==> src/rtl/counter_seq_pkg.sv <==
// counter_seq_pkg
//   Shared types and constants for counter_pair_sequencer and its helpers.
//   - state_t : sequencer FSM states
//   - OP_*    : command opcodes carried on cmd_op
package counter_seq_pkg;

  typedef enum logic [2:0] {
    IDLE  = 3'd0,
    CLEAR = 3'd1,
    RUN   = 3'd2,
    SNAP  = 3'd3,
    DUMP  = 3'd4
  } state_t;

  localparam logic [1:0] OP_SETDUR = 2'd0;
  localparam logic [1:0] OP_CLEAR  = 2'd1;
  localparam logic [1:0] OP_RUN    = 2'd2;
  localparam logic [1:0] OP_DUMP   = 2'd3;

endpackage

==> src/rtl/byte_serializer.sv <==
// byte_serializer
//   Streams a WIDTH-bit word out as WIDTH/8 bytes, most significant byte
//   first, on a valid/ready port.
// Ports
//   clk, rst_n   clock, asynchronous active-low reset
//   load         capture load_data and start streaming next cycle
//   load_data    word to stream
//   out_valid    current byte valid
//   out_data     current byte (held while stalled)
//   out_ready    consumer ready
//   last_taken   final byte is being handed over this cycle
module byte_serializer #(
  parameter int WIDTH = 64
) (
  input  logic             clk,
  input  logic             rst_n,
  input  logic             load,
  input  logic [WIDTH-1:0] load_data,
  output logic             out_valid,
  output logic [7:0]       out_data,
  input  logic             out_ready,
  output logic             last_taken
);

  localparam int NBYTES = WIDTH / 8;
  localparam int IDX_W  = (NBYTES > 1) ? $clog2(NBYTES) : 1;
  localparam logic [IDX_W-1:0] LAST_IDX = IDX_W'(NBYTES - 1);

  logic [WIDTH-1:0] shift_reg;
  logic [IDX_W-1:0] idx_reg;
  logic             valid_reg;
  logic             take;

  assign take       = valid_reg && out_ready;
  assign last_taken = take && (idx_reg == LAST_IDX);
  assign out_valid  = valid_reg;
  // The word shifts left as bytes are taken, so the top byte is always current.
  assign out_data   = shift_reg[WIDTH-1 -: 8];

  always_ff @(posedge clk or negedge rst_n) begin
    if (!rst_n) begin
      shift_reg <= '0;
      idx_reg   <= '0;
      valid_reg <= 1'b0;
    end else if (load) begin
      shift_reg <= load_data;
      idx_reg   <= '0;
      valid_reg <= 1'b1;
    end else if (take) begin
      shift_reg <= shift_reg << 8;
      if (idx_reg == LAST_IDX) begin
        idx_reg   <= '0;
        valid_reg <= 1'b0;
      end else begin
        idx_reg <= idx_reg + 1'b1;
      end
    end
  end

endmodule

==> src/rtl/counter_pair_sequencer.sv <==
// counter_pair_sequencer
//   Command-driven sequencer for an external up-counter / down-counter (alt)
//   pair: programs a run length, clears cnt while seeding alt, runs both for
//   the programmed number of cycles, snapshots them and streams a snapshot
//   out MSB byte first.
// Ports
//   clk, rst_n               clock, asynchronous active-low reset
//   cmd_valid/op/data/ready  command channel (accepted only in IDLE)
//   cnt_clr, cnt_en          up-counter clear / increment
//   alt_load, alt_en         alt load-from-cnt / decrement
//   cnt_value, alt_value     live counter values
//   out_valid/data/ready     snapshot byte stream
//   busy                     not IDLE
//   done                     one-cycle pulse while snapshotting
module counter_pair_sequencer
  import counter_seq_pkg::*;
#(
  parameter int WIDTH = 64,
  parameter int DUR_W = 16
) (
  input  logic             clk,
  input  logic             rst_n,
  input  logic             cmd_valid,
  input  logic [1:0]       cmd_op,
  input  logic [7:0]       cmd_data,
  output logic             cmd_ready,
  output logic             cnt_clr,
  output logic             cnt_en,
  output logic             alt_load,
  output logic             alt_en,
  input  logic [WIDTH-1:0] cnt_value,
  input  logic [WIDTH-1:0] alt_value,
  output logic             out_valid,
  output logic [7:0]       out_data,
  input  logic             out_ready,
  output logic             busy,
  output logic             done
);

  state_t           state_reg, state_next;
  logic [DUR_W-1:0] dur_reg;
  logic [DUR_W-1:0] rem_reg;
  logic [WIDTH-1:0] snap_cnt_reg, snap_alt_reg;
  logic             cnt_clr_reg, cnt_en_reg, alt_load_reg, alt_en_reg, done_reg;
  logic             cmd_accept;
  logic             ser_load, ser_last_taken;
  logic [WIDTH-1:0] ser_word;

  assign cmd_ready  = (state_reg == IDLE);
  assign busy       = (state_reg != IDLE);
  assign cmd_accept = cmd_valid && cmd_ready;

  // Next-state logic
  always_comb begin
    state_next = state_reg;
    case (state_reg)
      IDLE: begin
        if (cmd_accept) begin
          case (cmd_op)
            OP_CLEAR: state_next = CLEAR;
            OP_RUN:   state_next = (dur_reg == '0) ? SNAP : RUN;
            OP_DUMP:  state_next = DUMP;
            default:  state_next = IDLE;
          endcase
        end
      end
      CLEAR:   state_next = IDLE;
      // rem was loaded with dur on entry, so leaving at rem==1 gives dur cycles
      RUN:     state_next = (rem_reg == DUR_W'(1)) ? SNAP : RUN;
      SNAP:    state_next = IDLE;
      DUMP:    state_next = ser_last_taken ? IDLE : DUMP;
      default: state_next = IDLE;
    endcase
  end

  always_ff @(posedge clk or negedge rst_n) begin
    if (!rst_n) begin
      state_reg <= IDLE;
    end else begin
      state_reg <= state_next;
    end
  end

  // Control outputs are flops decoded from the state being entered, so they
  // line up exactly with the state they belong to.
  always_ff @(posedge clk or negedge rst_n) begin
    if (!rst_n) begin
      cnt_clr_reg  <= 1'b0;
      alt_load_reg <= 1'b0;
      cnt_en_reg   <= 1'b0;
      alt_en_reg   <= 1'b0;
      done_reg     <= 1'b0;
    end else begin
      cnt_clr_reg  <= (state_next == CLEAR);
      alt_load_reg <= (state_next == CLEAR);
      cnt_en_reg   <= (state_next == RUN);
      alt_en_reg   <= (state_next == RUN);
      done_reg     <= (state_next == SNAP);
    end
  end

  assign cnt_clr  = cnt_clr_reg;
  assign alt_load = alt_load_reg;
  assign cnt_en   = cnt_en_reg;
  assign alt_en   = alt_en_reg;
  assign done     = done_reg;

  // Run length, remaining count and snapshots
  always_ff @(posedge clk or negedge rst_n) begin
    if (!rst_n) begin
      dur_reg      <= '0;
      rem_reg      <= '0;
      snap_cnt_reg <= '0;
      snap_alt_reg <= '0;
    end else begin
      if (cmd_accept && cmd_op == OP_SETDUR) begin
        // Byte-wide shift-in: the most recent DUR_W/8 bytes form dur.
        dur_reg <= (dur_reg << 8) | DUR_W'(cmd_data);
      end
      if (cmd_accept && cmd_op == OP_RUN) begin
        rem_reg <= dur_reg;
      end else if (state_reg == RUN) begin
        rem_reg <= rem_reg - DUR_W'(1);
      end
      if (state_reg == SNAP) begin
        snap_cnt_reg <= cnt_value;
        snap_alt_reg <= alt_value;
      end
    end
  end

  assign ser_load = cmd_accept && (cmd_op == OP_DUMP);
  assign ser_word = cmd_data[0] ? snap_alt_reg : snap_cnt_reg;

  byte_serializer #(
    .WIDTH(WIDTH)
  ) u_ser (
    .clk       (clk),
    .rst_n     (rst_n),
    .load      (ser_load),
    .load_data (ser_word),
    .out_valid (out_valid),
    .out_data  (out_data),
    .out_ready (out_ready),
    .last_taken(ser_last_taken)
  );

endmodule

==> config.mk <==
export PLATFORM = asap7
export DESIGN_NAME = counter_pair_sequencer
export DESIGN_NICKNAME = d
export VERILOG_FILES = /design/src/rtl/counter_seq_pkg.sv /design/src/rtl/byte_serializer.sv /design/src/rtl/counter_pair_sequencer.sv
export SDC_FILE = /design/constraint.sdc
export NUM_CORES = 1
export LEC_CHECK = 0
export BUFFER_PORTS_ARGS = -buffer_cell BUFx3_ASAP7_75t_R
export CAP_MARGIN = 5
export CORE_ASPECT_RATIO = 1.4
export CORE_MARGIN = 2
export CORE_UTILIZATION = 38
export CORNER = TC
export DETAILED_ROUTE_END_ITERATION = 7
export GPL_ROUTABILITY_DRIVEN = 0
export GPL_TIMING_DRIVEN = 1
export MAX_ROUTING_LAYER = M5
export PLACE_DENSITY = 0.63
export SLEW_MARGIN = 5
export SYNTH_ARGS = -nofsm -noshare
export SYNTH_HDL_FRONTEND = slang
export SYNTH_SLANG_ARGS = --single-unit
==> constraint.sdc <==
# times in ps, capacitances in fF
create_clock -name clk -period 355 [get_ports clk]
set_input_delay 88.75 -clock clk [delete_from_list [all_inputs] [get_ports clk]]
set_output_delay 88.75 -clock clk [all_outputs]
set_load 1 [all_outputs]
# Word level (Yosys, flattened, before mapping)
# Cells that the tools add are included.
[word_totals]
input_bits = 142
reg_bits = 234
word_cells = 56
[classes]
bitwise = 1
mux = 17
n_eq_ne = 11
n_addsub = 2
n_reduce_logical = 14
[op_table]
columns = ["cell", "count"]
rows = [
  ["$mux W64", 3],
  ["$mux W16", 2],
  ["$pmux W3 S3", 2],
  ["$eq A16 B1 Y1 const B", 1],
  ["$logic_not A16 Y1", 1],
  ["$or A16 B8 Y16", 1],
  ["$sub A16 B1 Y16 const B", 1],
  ["$mux W3", 5],
  ["$eq A3 B2 Y1 const B", 4],
  ["$eq A3 B3 Y1 const B", 2],
  ["$logic_and A1 B1 Y1", 6],
  ["$reduce_bool A2 Y1", 3],
  ["$mux W1", 5],
  ["$eq A2 B2 Y1 const B", 2],
  ["$add A3 B1 Y3 const B", 1],
  ["$eq A3 B1 Y1 const B", 1],
  ["$logic_not A3 Y1", 1],
  ["$reduce_bool A3 Y1", 1],
  ["$eq A2 B1 Y1 const B", 1],
  ["$logic_not A2 Y1", 1],
  ["$reduce_and A2 Y1", 1],
]

# Longest topological paths before layout
# Gate-level depths: netlist (run 1).
[logic_depth]
ltp_word = 6
ltp_mapped = 7
ltp_nobuf = 5

# Modules after synthesis
# Synthesis (run 1) repeated with hierarchy kept, for this count alone.
[unflattened]
cells_unflattened = 1199
hier_area_um2 = 177.074
[by_module_without_submodules]
columns = ["mod", "instances", "area_per_inst_um2", "cells_per_inst"]
rows = [
  ["counter_pair_sequencer", 1, 118.521, 821],
  ["byte_serializer", 1, 58.553, 378],
]

# Least setup slack after synthesis (run 1)
# Ideal clock, no wire load.
[synth_path]
path_type = "input to register"
start = "input port cmd_data[0]"
end = "register u_ser.shift_reg[35]"
arrival_time_ps = 255.2
path_buffers = 3
setup_slack_ps = 91.4
setup_time_ps = 8.4
stages = 6
cell_sequence = "BUFx2 BUFx2 BUFx2 NAND2x1 OA211x2 AO21x2"
[synth_between]
elab_chain_cells = 2
[synth_rtl]
columns = ["item", "line", "source"]
rows = [
  ["start, declared", "counter_pair_sequencer.sv:25", "input logic [7:0] cmd_data,"],
  ["$mux W64", "counter_pair_sequencer.sv:133", "assign ser_word = cmd_data[0] ? snap_alt_reg : snap_cnt_reg;"],
  ["$mux W64", "byte_serializer.sv:45", "end else if (load) begin"],
  ["end signal, assigned", "byte_serializer.sv:46", "shift_reg <= load_data;"],
  ["end signal, assigned", "byte_serializer.sv:50", "shift_reg <= shift_reg << 8;"],
  ["end, declared", "byte_serializer.sv:29", "logic [WIDTH-1:0] shift_reg;"],
]
# No other way between the ends.
# A chain may end at the register's enable or synchronous reset.

# Final worst setup path (run 1)
[layout_path]
start = "register state_reg[2]"
end = "output port cmd_ready"
[layout_between]
elab_chain_cells = 1
[layout_rtl]
columns = ["item", "line", "source"]
rows = [
  ["start, declared", "counter_pair_sequencer.sv:40", "state_t state_reg, state_next;"],
  ["start signal, assigned", "counter_pair_sequencer.sv:80", "state_reg <= state_next;"],
  ["$logic_not A3 Y1", "counter_pair_sequencer.sv:49", "assign cmd_ready = (state_reg == IDLE);"],
  ["end, declared", "counter_pair_sequencer.sv:26", "output logic cmd_ready,"],
]
# No other way between the ends.

==> flow_summary.ini, run 1 <==
[clocking]
cts_setup_buffers = 0
clock-root-buffer = BUFx8
cts_tree = built
clk_pin_slew_ps = 17
clkLatencyLatePin_ps = 83
cts_buffer_depth = 3
numCtsBuffers = 14
cts.sinks = 234
htreeDepth = 1
cts_hold_buffers = 0

[setup_path]
worst_setup_path_start_kind = flip-flop
critical_path.top_delay_family = flip-flops
cp_data_required_time_ps = 266
end_kind = primary output
path_cells = NAND3x2 -> INVx5 -> BUFx3
worstPathMaxFanout = 11
critPathArrivalTime_ps = 254
crit_type = flip-flop to primary output
critPathSlowestCell = DFFASRHQNx1
max_stage_delay_ps = 99
critPathBufInv = 2

[sta]
post-route-min-period_ps = 343
rsz0062_at_grt = no
drv_slew = 0
post-route-period-util = 0.965
relSlewSlack = 0.580
max_slew.worst_pin.slew_ps = 134
final.setup.tns_ps = 0
setup_violations = 0
fin_ws_ps = 12.3
skew_ps = 7.35
fmax_mhz = 2920
hold_violations = 0

[synthesis]
async_reset_ff_frac = 1.00
ys.flop_type = DFFASRHQNx1
synthCells = 1138
ys_seq_elements = 234
synth-seq-area-share = 0.515
synth_warnings = 1
synth_top_area_cell = DFFASRHQNx1
syn-cell-area_um2 = 172
synth.area.top_cells = DFFASRHQNx1 52%, NAND2x1 6.9%, AO21x1 5.7%
yosysTopAreaCellShare = 0.515
synthDistinctLibCells = 43
syn_area_per_cell_um2 = 0.151

[drt]
top_layer_used = M5
routed_wirelength_um = 3790
routed_via_density = 6.83
wl_m2_um = 1410
wl_m4_um = 323
m3_length_um = 1820
vias = 11400
ant_nets = 0
drt_pass1_iterations = 4
drtIter0Drc = 328
drc = 0
wl_per_cell_um = 2.27

[pwr]
power_w = 0.00119
ir_drop_mv = 3.34
power_density_nw_per_um2 = 5910
p_leak_nw = 169

[global_routing]
grt_pass1_wl_um = 5800
grt_max_degree = 59
grt_util_all_layers = 0.0905
grt_pass1_vias = 10500
grt_overflow_total = 0

[floorplan]
core_area_um2 = 445
die_w_um = 22.0
initial_core_util = 0.386
num_io_pins = 158
dieHeight_um = 29.2
rows = 92
die_area_um2 = 642

[run_status]
outcome = complete, no violations

[placed_design]
post-dp-hpwl_um = 2760
dpl-instance-area_um2 = 196
pre_cts_ws_ps = 35.3
io_buffer_count = 157

[cells_and_area]
seq_area_um2 = 88.7
syn_to_final_growth_pct = 17.3
multi_input_area_um2 = 70.6
diodes = 0
n_fill_cell = 2261
drive_above_1_share = 0.317
nets = 1618
final_area_um2 = 202

[hold_path]
hp-class = input port to asynchronous set/reset pin

[run]
cap_viol_max_count = 0
==> report_power, final <==
part	internal (W)	switching, W
Sequential	0.000508	0.00000120
Combinational	0.0000391	0.0000568
Clock	0.000308	0.000280
Total	0.000855	0.000338
==> cells in the mapped netlist, types with 2 or more instances <==
master and instances:
AO21x2 22, AOI21x1 50, AO211x2 2, AND4x1 15, NOR3x1 2, OA211x2 56, AND2x2 80, AO221x1 10
AND5x1 6, AOI22x1 2, OR3x1 7, DFFASRHQNx1 234, AO21x1 112, BUFx2 67, XNOR2x2 2, OR4x2 4
AND3x1 66, AND2x4 2, OR2x2 4, OAI21x1 12, OA21x2 78, NAND2x1 136, BUFx3 9, NAND3x1 3
AO32x1 4, INVx1 95, AND4x2 3, AOI211x1 5, NOR2x1 18, BUFx4f 7, BUFx6f 12, AO222x2 2
==> stage by stage <==
stage / cells / utilization / hold slack [ps]
after floorplan: 1371 / - / 60.8
after global placement: 1645 / 0.441 / 63.8
after detailed placement: 1645 / 0.441 / 65.2
after CTS: 1669 / 0.453 / 4.34
after global routing: 1668 / 0.453 / 2.99
final: 1668 / 0.453 / 5.21
==> metal layers <==
metal,GRT usage,up-vias
M7,-,-
M6,-,0
M5,0.0313,0
M4,0.0207,119
M3,0.137,546
M2,0.152,6455
M1,-,4272
==> path summary, 6_finish.rpt <==
path / from / endpoint / slack [ps] / cells after the start
worst max-delay path: state_reg[2] / cmd_ready / 12 / 3
worst min-delay path: rst_n / snap_cnt_reg[58] / 5 / 1
worst max register to register: state_reg[2] / snap_alt_reg[49] / 23 / 6
worst min register to register: dur_reg[15] / dur_reg[15] / 65 / 1
max in group asynchronous: rst_n / snap_cnt_reg[31] / 247 / 2
min in group clk: alt_value[47] / snap_alt_reg[47] / 23 / 2
==> timing repair <==
item,CTS,global route
endpoints found under the hold margin,0,0
resized for setup,0,1
setup endpoints to repair,0,1
==> cell type report <==
type	instances	area share
Clock buffer	20	0.0254
Clock inverter	4	0.00289
Inverter	96	0.0212
Multi-Input combinational cell	711	0.350
Sequential cell	234	0.439
Tap cell	184	0.0266
Tie cell	234	0.0507
Timing Repair Buffer	185	0.0839
==> cells by family (layout without fill, tap and decap cells) <==
group	Yosys count	count (layout)	synth area share
AO/OA/AOI/OAI	358	358	0.222
other	1	234	0.000254
AND/OR/NAND/NOR	351	351	0.187
flip-flops	234	234	0.515
buffers and inverters	192	305	0.0741
XOR/XNOR	2	2	0.00186
==> cells in the final DEF, fill, tap and decap left out, types with 2 or more instances in the layout <==
cell type	instances
AO211x2	2
NOR2x1	18
AND3x1	66
OA21x2	78
DFFASRHQNx1	234
OA211x2	56
BUFx8	3
BUFx16f	12
AND5x1	6
OR2x2	4
AND2x2	80
AOI21x1	50
TIEHIx1	234
INVx5	2
NAND2x1	136
AO221x1	10
BUFx6f	13
AOI22x1	2
OR4x2	4
BUFx2	2
NOR3x1	2
AND2x4	2
BUFx10	3
XNOR2x2	2
BUFx3	172
AO21x1	112
OR3x1	7
OAI21x1	12
AND4x1	15
AO222x2	2
NAND3x1	3
AOI211x1	5
AND4x2	3
INVx1	94
AO21x2	22
AO32x1	4
INVx3	2
Power figures use the tool's default switching activity.
==> run 2, diff against run 1 <==
--- a/config.mk
+++ b/config.mk
@@ -5,8 +5,11 @@
 export SDC_FILE = /design/constraint.sdc
 export NUM_CORES = 1
 export LEC_CHECK = 0
+export ABC_AREA = 1
 export BUFFER_PORTS_ARGS = -buffer_cell BUFx3_ASAP7_75t_R
 export CAP_MARGIN = 5
+export CELL_PAD_IN_SITES_DETAIL_PLACEMENT = 0
+export CELL_PAD_IN_SITES_GLOBAL_PLACEMENT = 1
 export CORE_ASPECT_RATIO = 1.4
 export CORE_MARGIN = 2
 export CORE_UTILIZATION = 38
@@ -15,8 +18,10 @@
 export GPL_ROUTABILITY_DRIVEN = 0
 export GPL_TIMING_DRIVEN = 1
 export MAX_ROUTING_LAYER = M5
-export PLACE_DENSITY = 0.63
+export PLACE_DENSITY = 0.73
 export SLEW_MARGIN = 5
 export SYNTH_ARGS = -nofsm -noshare
 export SYNTH_HDL_FRONTEND = slang
+export SYNTH_HIERARCHICAL = 1
+export SYNTH_MINIMUM_KEEP_SIZE = 0
 export SYNTH_SLANG_ARGS = --single-unit
==> flow_summary.ini, run 2 <==
[run_status]
outcome = complete, no violations

[drt]
m3_length_um = 1950
vias = 11400
drc = 0
wl_per_cell_um = 2.13
wl_m2_um = 1460
wl_m4_um = 244
routed_wirelength_um = 3830
ant_nets = 0
drtIter0Drc = 274
drt_pass1_iterations = 4
routed_via_density = 6.32
top_layer_used = M5

[floorplan]
die_w_um = 22.4
initial_core_util = 0.386
dieHeight_um = 29.7
num_io_pins = 158
die_area_um2 = 664
rows = 94
core_area_um2 = 465

[pwr]
power.switching_w = 0.00132
internal_power_w = 0.00229
p_leak_nw = 139
power_density_nw_per_um2 = 17100
swShare = 0.365
pwr-share-clk = 0.163
p_seq_frac = 0.446
ir_drop_mv = 4.01
pwr-share-comb = 0.391

[setup_path]
max_stage_delay_ps = 79
r2r-end = u_ser/shift_reg[4]
critical_path.top_delay_family = simple AND/OR/NAND/NOR gates
reg2reg_from = state_reg[2]
worstPathMaxFanout = 68
critPathSlowestCell = DFFASRHQNx1
r2r_slack_ps = 8
end_kind = flip-flop
crit_start = state_reg[2]
cp.depth = 5
critical_path.endpoint = u_ser/shift_reg[4]
worst_setup_path_start_kind = flip-flop
cp_data_required_time_ps = 413
path_cells = AND4x2 -> AND3x1 -> BUFx24 -> INVx2 -> OAI22x1
r2r_cells = 5
critPathBufInv = 2
critPathArrivalTime_ps = 404
crit_type = flip-flop to flip-flop

[cells_and_area]
n_fill_cell = 2418
diodes = 0
multi_input_area_um2 = 76.9
syn_to_final_growth_pct = 17.6
drive_above_1_share = 0.190
nets = 1745
seq_area_um2 = 88.7
stdcell_count = 1798
final_area_um2 = 211
final_cell_mix = 278 x NOR2x1, 234 x DFFASRHQNx1, 234 x TIEHIx1
final_common_cell = NOR2x1

[clocking]
cts_setup_buffers = 0
cts_buffer_depth = 3
post_cts_resized = 0
cts_tree = built
htreeDepth = 1
cts_hold_buffers = 0
clkLatencyLatePin_ps = 83
numCtsBuffers = 15
clock-root-buffer = BUFx8
cts.sinks = 234
clk_pin_slew_ps = 16

[synthesis]
synth_top_area_cell = DFFASRHQNx1
synthMostInstantiatedCell = NOR2x1
synth_warnings = 33
synth-seq-area-share = 0.495
syn_area_per_cell_um2 = 0.144
syn-cell-area_um2 = 179
ys_seq_elements = 234
synthDistinctLibCells = 35
synth.area.top_cells = DFFASRHQNx1 49%, NOR2x1 14%, AO21x1 11%
ys.flop_type = DFFASRHQNx1
async_reset_ff_frac = 1.00
synthCells = 1247
synth_commonest_cells = 278 x NOR2x1, 234 x DFFASRHQNx1, 219 x AO21x1, 122 x INVx1, 69 x OAI21x1
yosysTopAreaCellShare = 0.495

[hold_path]
hp-class = input port to asynchronous set/reset pin

[sta]
final.setup.tns_ps = 0
drv_slew = 0
max_slew.worst_pin.slew_ps = 133
rsz0062_at_grt = no
skew_ps = 6.96
post-route-period-util = 0.977
post-route-min-period_ps = 347
fin_ws_ps = 8.19
setup_violations = 0
fmax_mhz = 2880
hold_violations = 0
relSlewSlack = 0.584
hold_slack_ps = 9.10

[run]
cap_viol_max_count = 0

[global_routing]
grt_max_degree = 69
grt_overflow_total = 0
grt_pass1_vias = 10800
grt_util_all_layers = 0.0892
grt_pass1_wl_um = 5960

[placed_design]
dpl-instance-area_um2 = 205
dp.cells = 1774
pre_cts_ws_ps = 10.4
post-dp-hpwl_um = 2830
io_buffer_count = 157
run 2: changes by cell type after synthesis, sizes merged, moves of 44 or more:
cell,before,now
AND3,66,8
AO21,134,219
NOR2,18,283
OA211,56,0
AND2,82,38
OAI21,12,69
OA21,78,16
NAND2,137,79
run 2: stage by stage:
stage / total power [W] / utilization
6_report: 0.00360 / 0.454
5_1_grt: 0.00375 / 0.454
4_1_cts: 0.00363 / 0.454
3_5_place_dp: 0.00304 / 0.442
3_3_place_gp: 0.00303 / 0.442
2_1_floorplan: 0.00282 / -
run 2: logic make-up (layout without fill, tap and decap cells):
kind of cell / Yosys count / count (layout) / synth area share
AO/OA/AOI/OAI: 366 / 366 / 0.204
other: 2 / 234 / 0.000488
AND/OR/NAND/NOR: 428 / 428 / 0.222
buffers and inverters: 214 / 345 / 0.0766
XOR/XNOR: 3 / 3 / 0.00268
flip-flops: 234 / 234 / 0.495
run 2: cell type report:
| class | count | share of cell area |
|---|---|---|
| inverters | 128 | 0.0272 |
| repair buffers | 193 | 0.0873 |
| clock inverters | 2 | 0.000968 |
| clock buffers | 22 | 0.0252 |
| tie cells | 234 | 0.0485 |
| well taps | 188 | 0.0260 |
| flip-flops and latches | 234 | 0.421 |
| multi-input cells | 797 | 0.364 |
run 2: layer usage:
metal  global-route usage  up-vias
M6                      -        0
M7                      -        -
M3                  0.146      444
M2                  0.149     6387
M4                 0.0162      122
M1                      -     4417
M5                 0.0207        0
run 2: worst reg2reg max path: stages (launching register included):
cell and delay, ps:
DFFASRHQNx1 79, AND4x2 56, AND3x1 50, BUFx24 42
INVx2 71, OAI22x1 24
run 2: power groups by stage:
| stage | clock network, W | registers [W] | logic, W |
|---|---|---|---|
| 2_1_floorplan | 0 | 0.00158 | 0.00123 |
| 4_1_cts | 0.000599 | 0.00161 | 0.00142 |
| 5_1_grt | 0.000620 | 0.00163 | 0.00149 |
| 6_report | 0.000587 | 0.00161 | 0.00141 |
| 3_3_place_gp | 0 | 0.00162 | 0.00141 |
| 3_5_place_dp | 0 | 0.00162 | 0.00142 |
run 2: worst min path at each step:
stage | from | to | slack [ps]
floorplan | u_ser/shift_reg[0] | u_ser/shift_reg[0] | 54
global placement | u_ser/shift_reg[4] | u_ser/shift_reg[4] | 56
detailed placement | u_ser/shift_reg[4] | u_ser/shift_reg[4] | 56
CTS | rst_n | snap_cnt_reg[29] | 12
global route | rst_n | snap_cnt_reg[29] | 9
finish | rst_n | snap_cnt_reg[29] | 9
==> run 3, diff against run 2 <==
--- a/config.mk
+++ b/config.mk
@@ -11,12 +11,12 @@
 export CELL_PAD_IN_SITES_DETAIL_PLACEMENT = 0
 export CELL_PAD_IN_SITES_GLOBAL_PLACEMENT = 1
 export CORE_ASPECT_RATIO = 1.4
-export CORE_MARGIN = 2
 export CORE_UTILIZATION = 38
 export CORNER = TC
 export DETAILED_ROUTE_END_ITERATION = 7
 export GPL_ROUTABILITY_DRIVEN = 0
 export GPL_TIMING_DRIVEN = 1
+export HOLD_SLACK_MARGIN = 8.0
 export MAX_ROUTING_LAYER = M5
 export PLACE_DENSITY = 0.73
 export SLEW_MARGIN = 5
==> flow_summary.ini, run 3 (synthesis results as in run 2) <==
[placed_design]
post-dp-hpwl_um = 2650
io_buffer_count = 157
dp.cells = 1770

[drt]
vias = 11400
drc = 0
wl_per_cell_um = 2.03
routed_wirelength_um = 3650
routed_via_density = 6.37
drtIter0Drc = 266
drt_pass1_iterations = 4
ant_nets = 0

[pwr]
p_seq_frac = 0.443
pwr-share-comb = 0.387
swShare = 0.369
p_leak_nw = 139
internal_power_w = 0.00229
pwr-share-clk = 0.170
ir_drop_mv = 4.31
power_density_nw_per_um2 = 17200
power.switching_w = 0.00134

[floorplan]
dieHeight_um = 27.7
die_w_um = 20.4
initial_core_util = 0.386
core_area_um2 = 465
rows = 94
num_io_pins = 158
die_area_um2 = 564

[setup_path]
path_cells = AND4x2 -> AND3x1 -> BUFx24 -> NOR2x1 -> AOI21x1 -> OAI21x1
cp_data_required_time_ps = 429
critPathSlowestCell = DFFASRHQNx1
max_stage_delay_ps = 80
critPathArrivalTime_ps = 419
end_kind = flip-flop
worst_setup_path_start_kind = flip-flop
worstPathMaxFanout = 71
crit_type = flip-flop to flip-flop

[sta]
hold_violations = 0
max_slew.worst_pin.slew_ps = 147
rsz0062_at_grt = no
final.setup.tns_ps = 0
relSlewSlack = 0.542
post-route-min-period_ps = 345
fmax_mhz = 2900
setup_violations = 0
post-route-period-util = 0.973
drv_slew = 0
skew_ps = 8.19

[cells_and_area]
nets = 1742
drive_above_1_share = 0.190
multi_input_area_um2 = 76.9
syn_to_final_growth_pct = 17.6
seq_area_um2 = 88.7
final_cell_mix = 278 x NOR2x1, 234 x DFFASRHQNx1, 234 x TIEHIx1
diodes = 0
final_common_cell = NOR2x1
stdcell_count = 1797
n_fill_cell = 2501

[clocking]
cts.sinks = 234
clk_pin_slew_ps = 17
cts_hold_buffers = 1
post_cts_resized = 0
htreeDepth = 1
cts_tree = built
numCtsBuffers = 15
cts_setup_buffers = 0
clkLatencyLatePin_ps = 85
clock-root-buffer = BUFx8
cts_buffer_depth = 3

[global_routing]
grt_pass1_wl_um = 5770
grt_util_all_layers = 0.103
grt_overflow_total = 0
grt_pass1_vias = 10900
grt_max_degree = 72

[run_status]
outcome = complete, no violations

[hold_path]
hp-class = input port to asynchronous set/reset pin

[run]
cap_viol_max_count = 0
[run 3: changes by cell type in the layout (fill, tap and decap cells not counted), sizes merged]
cell     before  now
CKINVDC       0    1
BUF         215  210
INV         130  133
[run 3: final cells by class]
| cell class | instances | area share |
|---|---|---|
| Sequential cell | 234 | 0.420 |
| Tie cell | 234 | 0.0485 |
| Clock inverter | 6 | 0.00394 |
| Clock buffer | 20 | 0.0248 |
| Timing Repair Buffer | 190 | 0.0851 |
| Inverter | 128 | 0.0272 |
| Tap cell | 188 | 0.0260 |
| Multi-Input combinational cell | 797 | 0.364 |
[run 3: final timing paths]
path | start | end | slack, ps | cells past startpoint
max | state_reg[2] | u_ser/shift_reg[42] | 10 | 6
min | rst_n | snap_cnt_reg[29] | 19 | 2
max reg2reg | state_reg[2] | u_ser/shift_reg[42] | 10 | 6
min reg2reg | u_ser/shift_reg[0] | u_ser/shift_reg[0] | 56 | 1
max in group asynchronous | rst_n | snap_cnt_reg[1] | 207 | 3
min in group clk | alt_value[38] | snap_alt_reg[38] | 22 | 2
[run 3: stage by stage]
stage	setup slack [ps]	hold WS [ps]	util	power, W	instance area, um2
2_1_floorplan	53.2	53.6	-	0.00282	190
3_3_place_gp	15.3	55.7	0.441	0.00302	205
3_5_place_dp	13.3	56.2	0.441	0.00303	205
4_1_cts	30.1	17.9	0.454	0.00365	211
5_1_grt	6.01	14.9	0.454	0.00376	211
6_report	9.58	18.6	0.454	0.00363	211
[run 3: power by group through the flow]
| stage | clock network, W | registers [W] | logic (W) |
|---|---|---|---|
| 2_1_floorplan | 0 | 0.00158 | 0.00123 |
| 3_3_place_gp | 0 | 0.00162 | 0.00140 |
| 3_5_place_dp | 0 | 0.00162 | 0.00141 |
| 4_1_cts | 0.000626 | 0.00161 | 0.00141 |
| 5_1_grt | 0.000645 | 0.00163 | 0.00149 |
| 6_report | 0.000615 | 0.00161 | 0.00140 |
[run 3: per-layer routing]
layer	routed length, um	part of all wire	track usage
M6	0	0	-
M2	1430	0.39	0.182
M3	1890	0.52	0.168
M7	0	0	-
M5	125	0.034	0.0190
M4	206	0.056	0.0148
[run 3: worst max-delay path: cells and delay by family, from the launching register on]
family | cells | cell delay (ps)
AND/OR/NAND/NOR | 3 | 140
buffers and inverters | 1 | 40
AO/OA/AOI/OAI | 2 | 34
flip-flops | 1 | 80
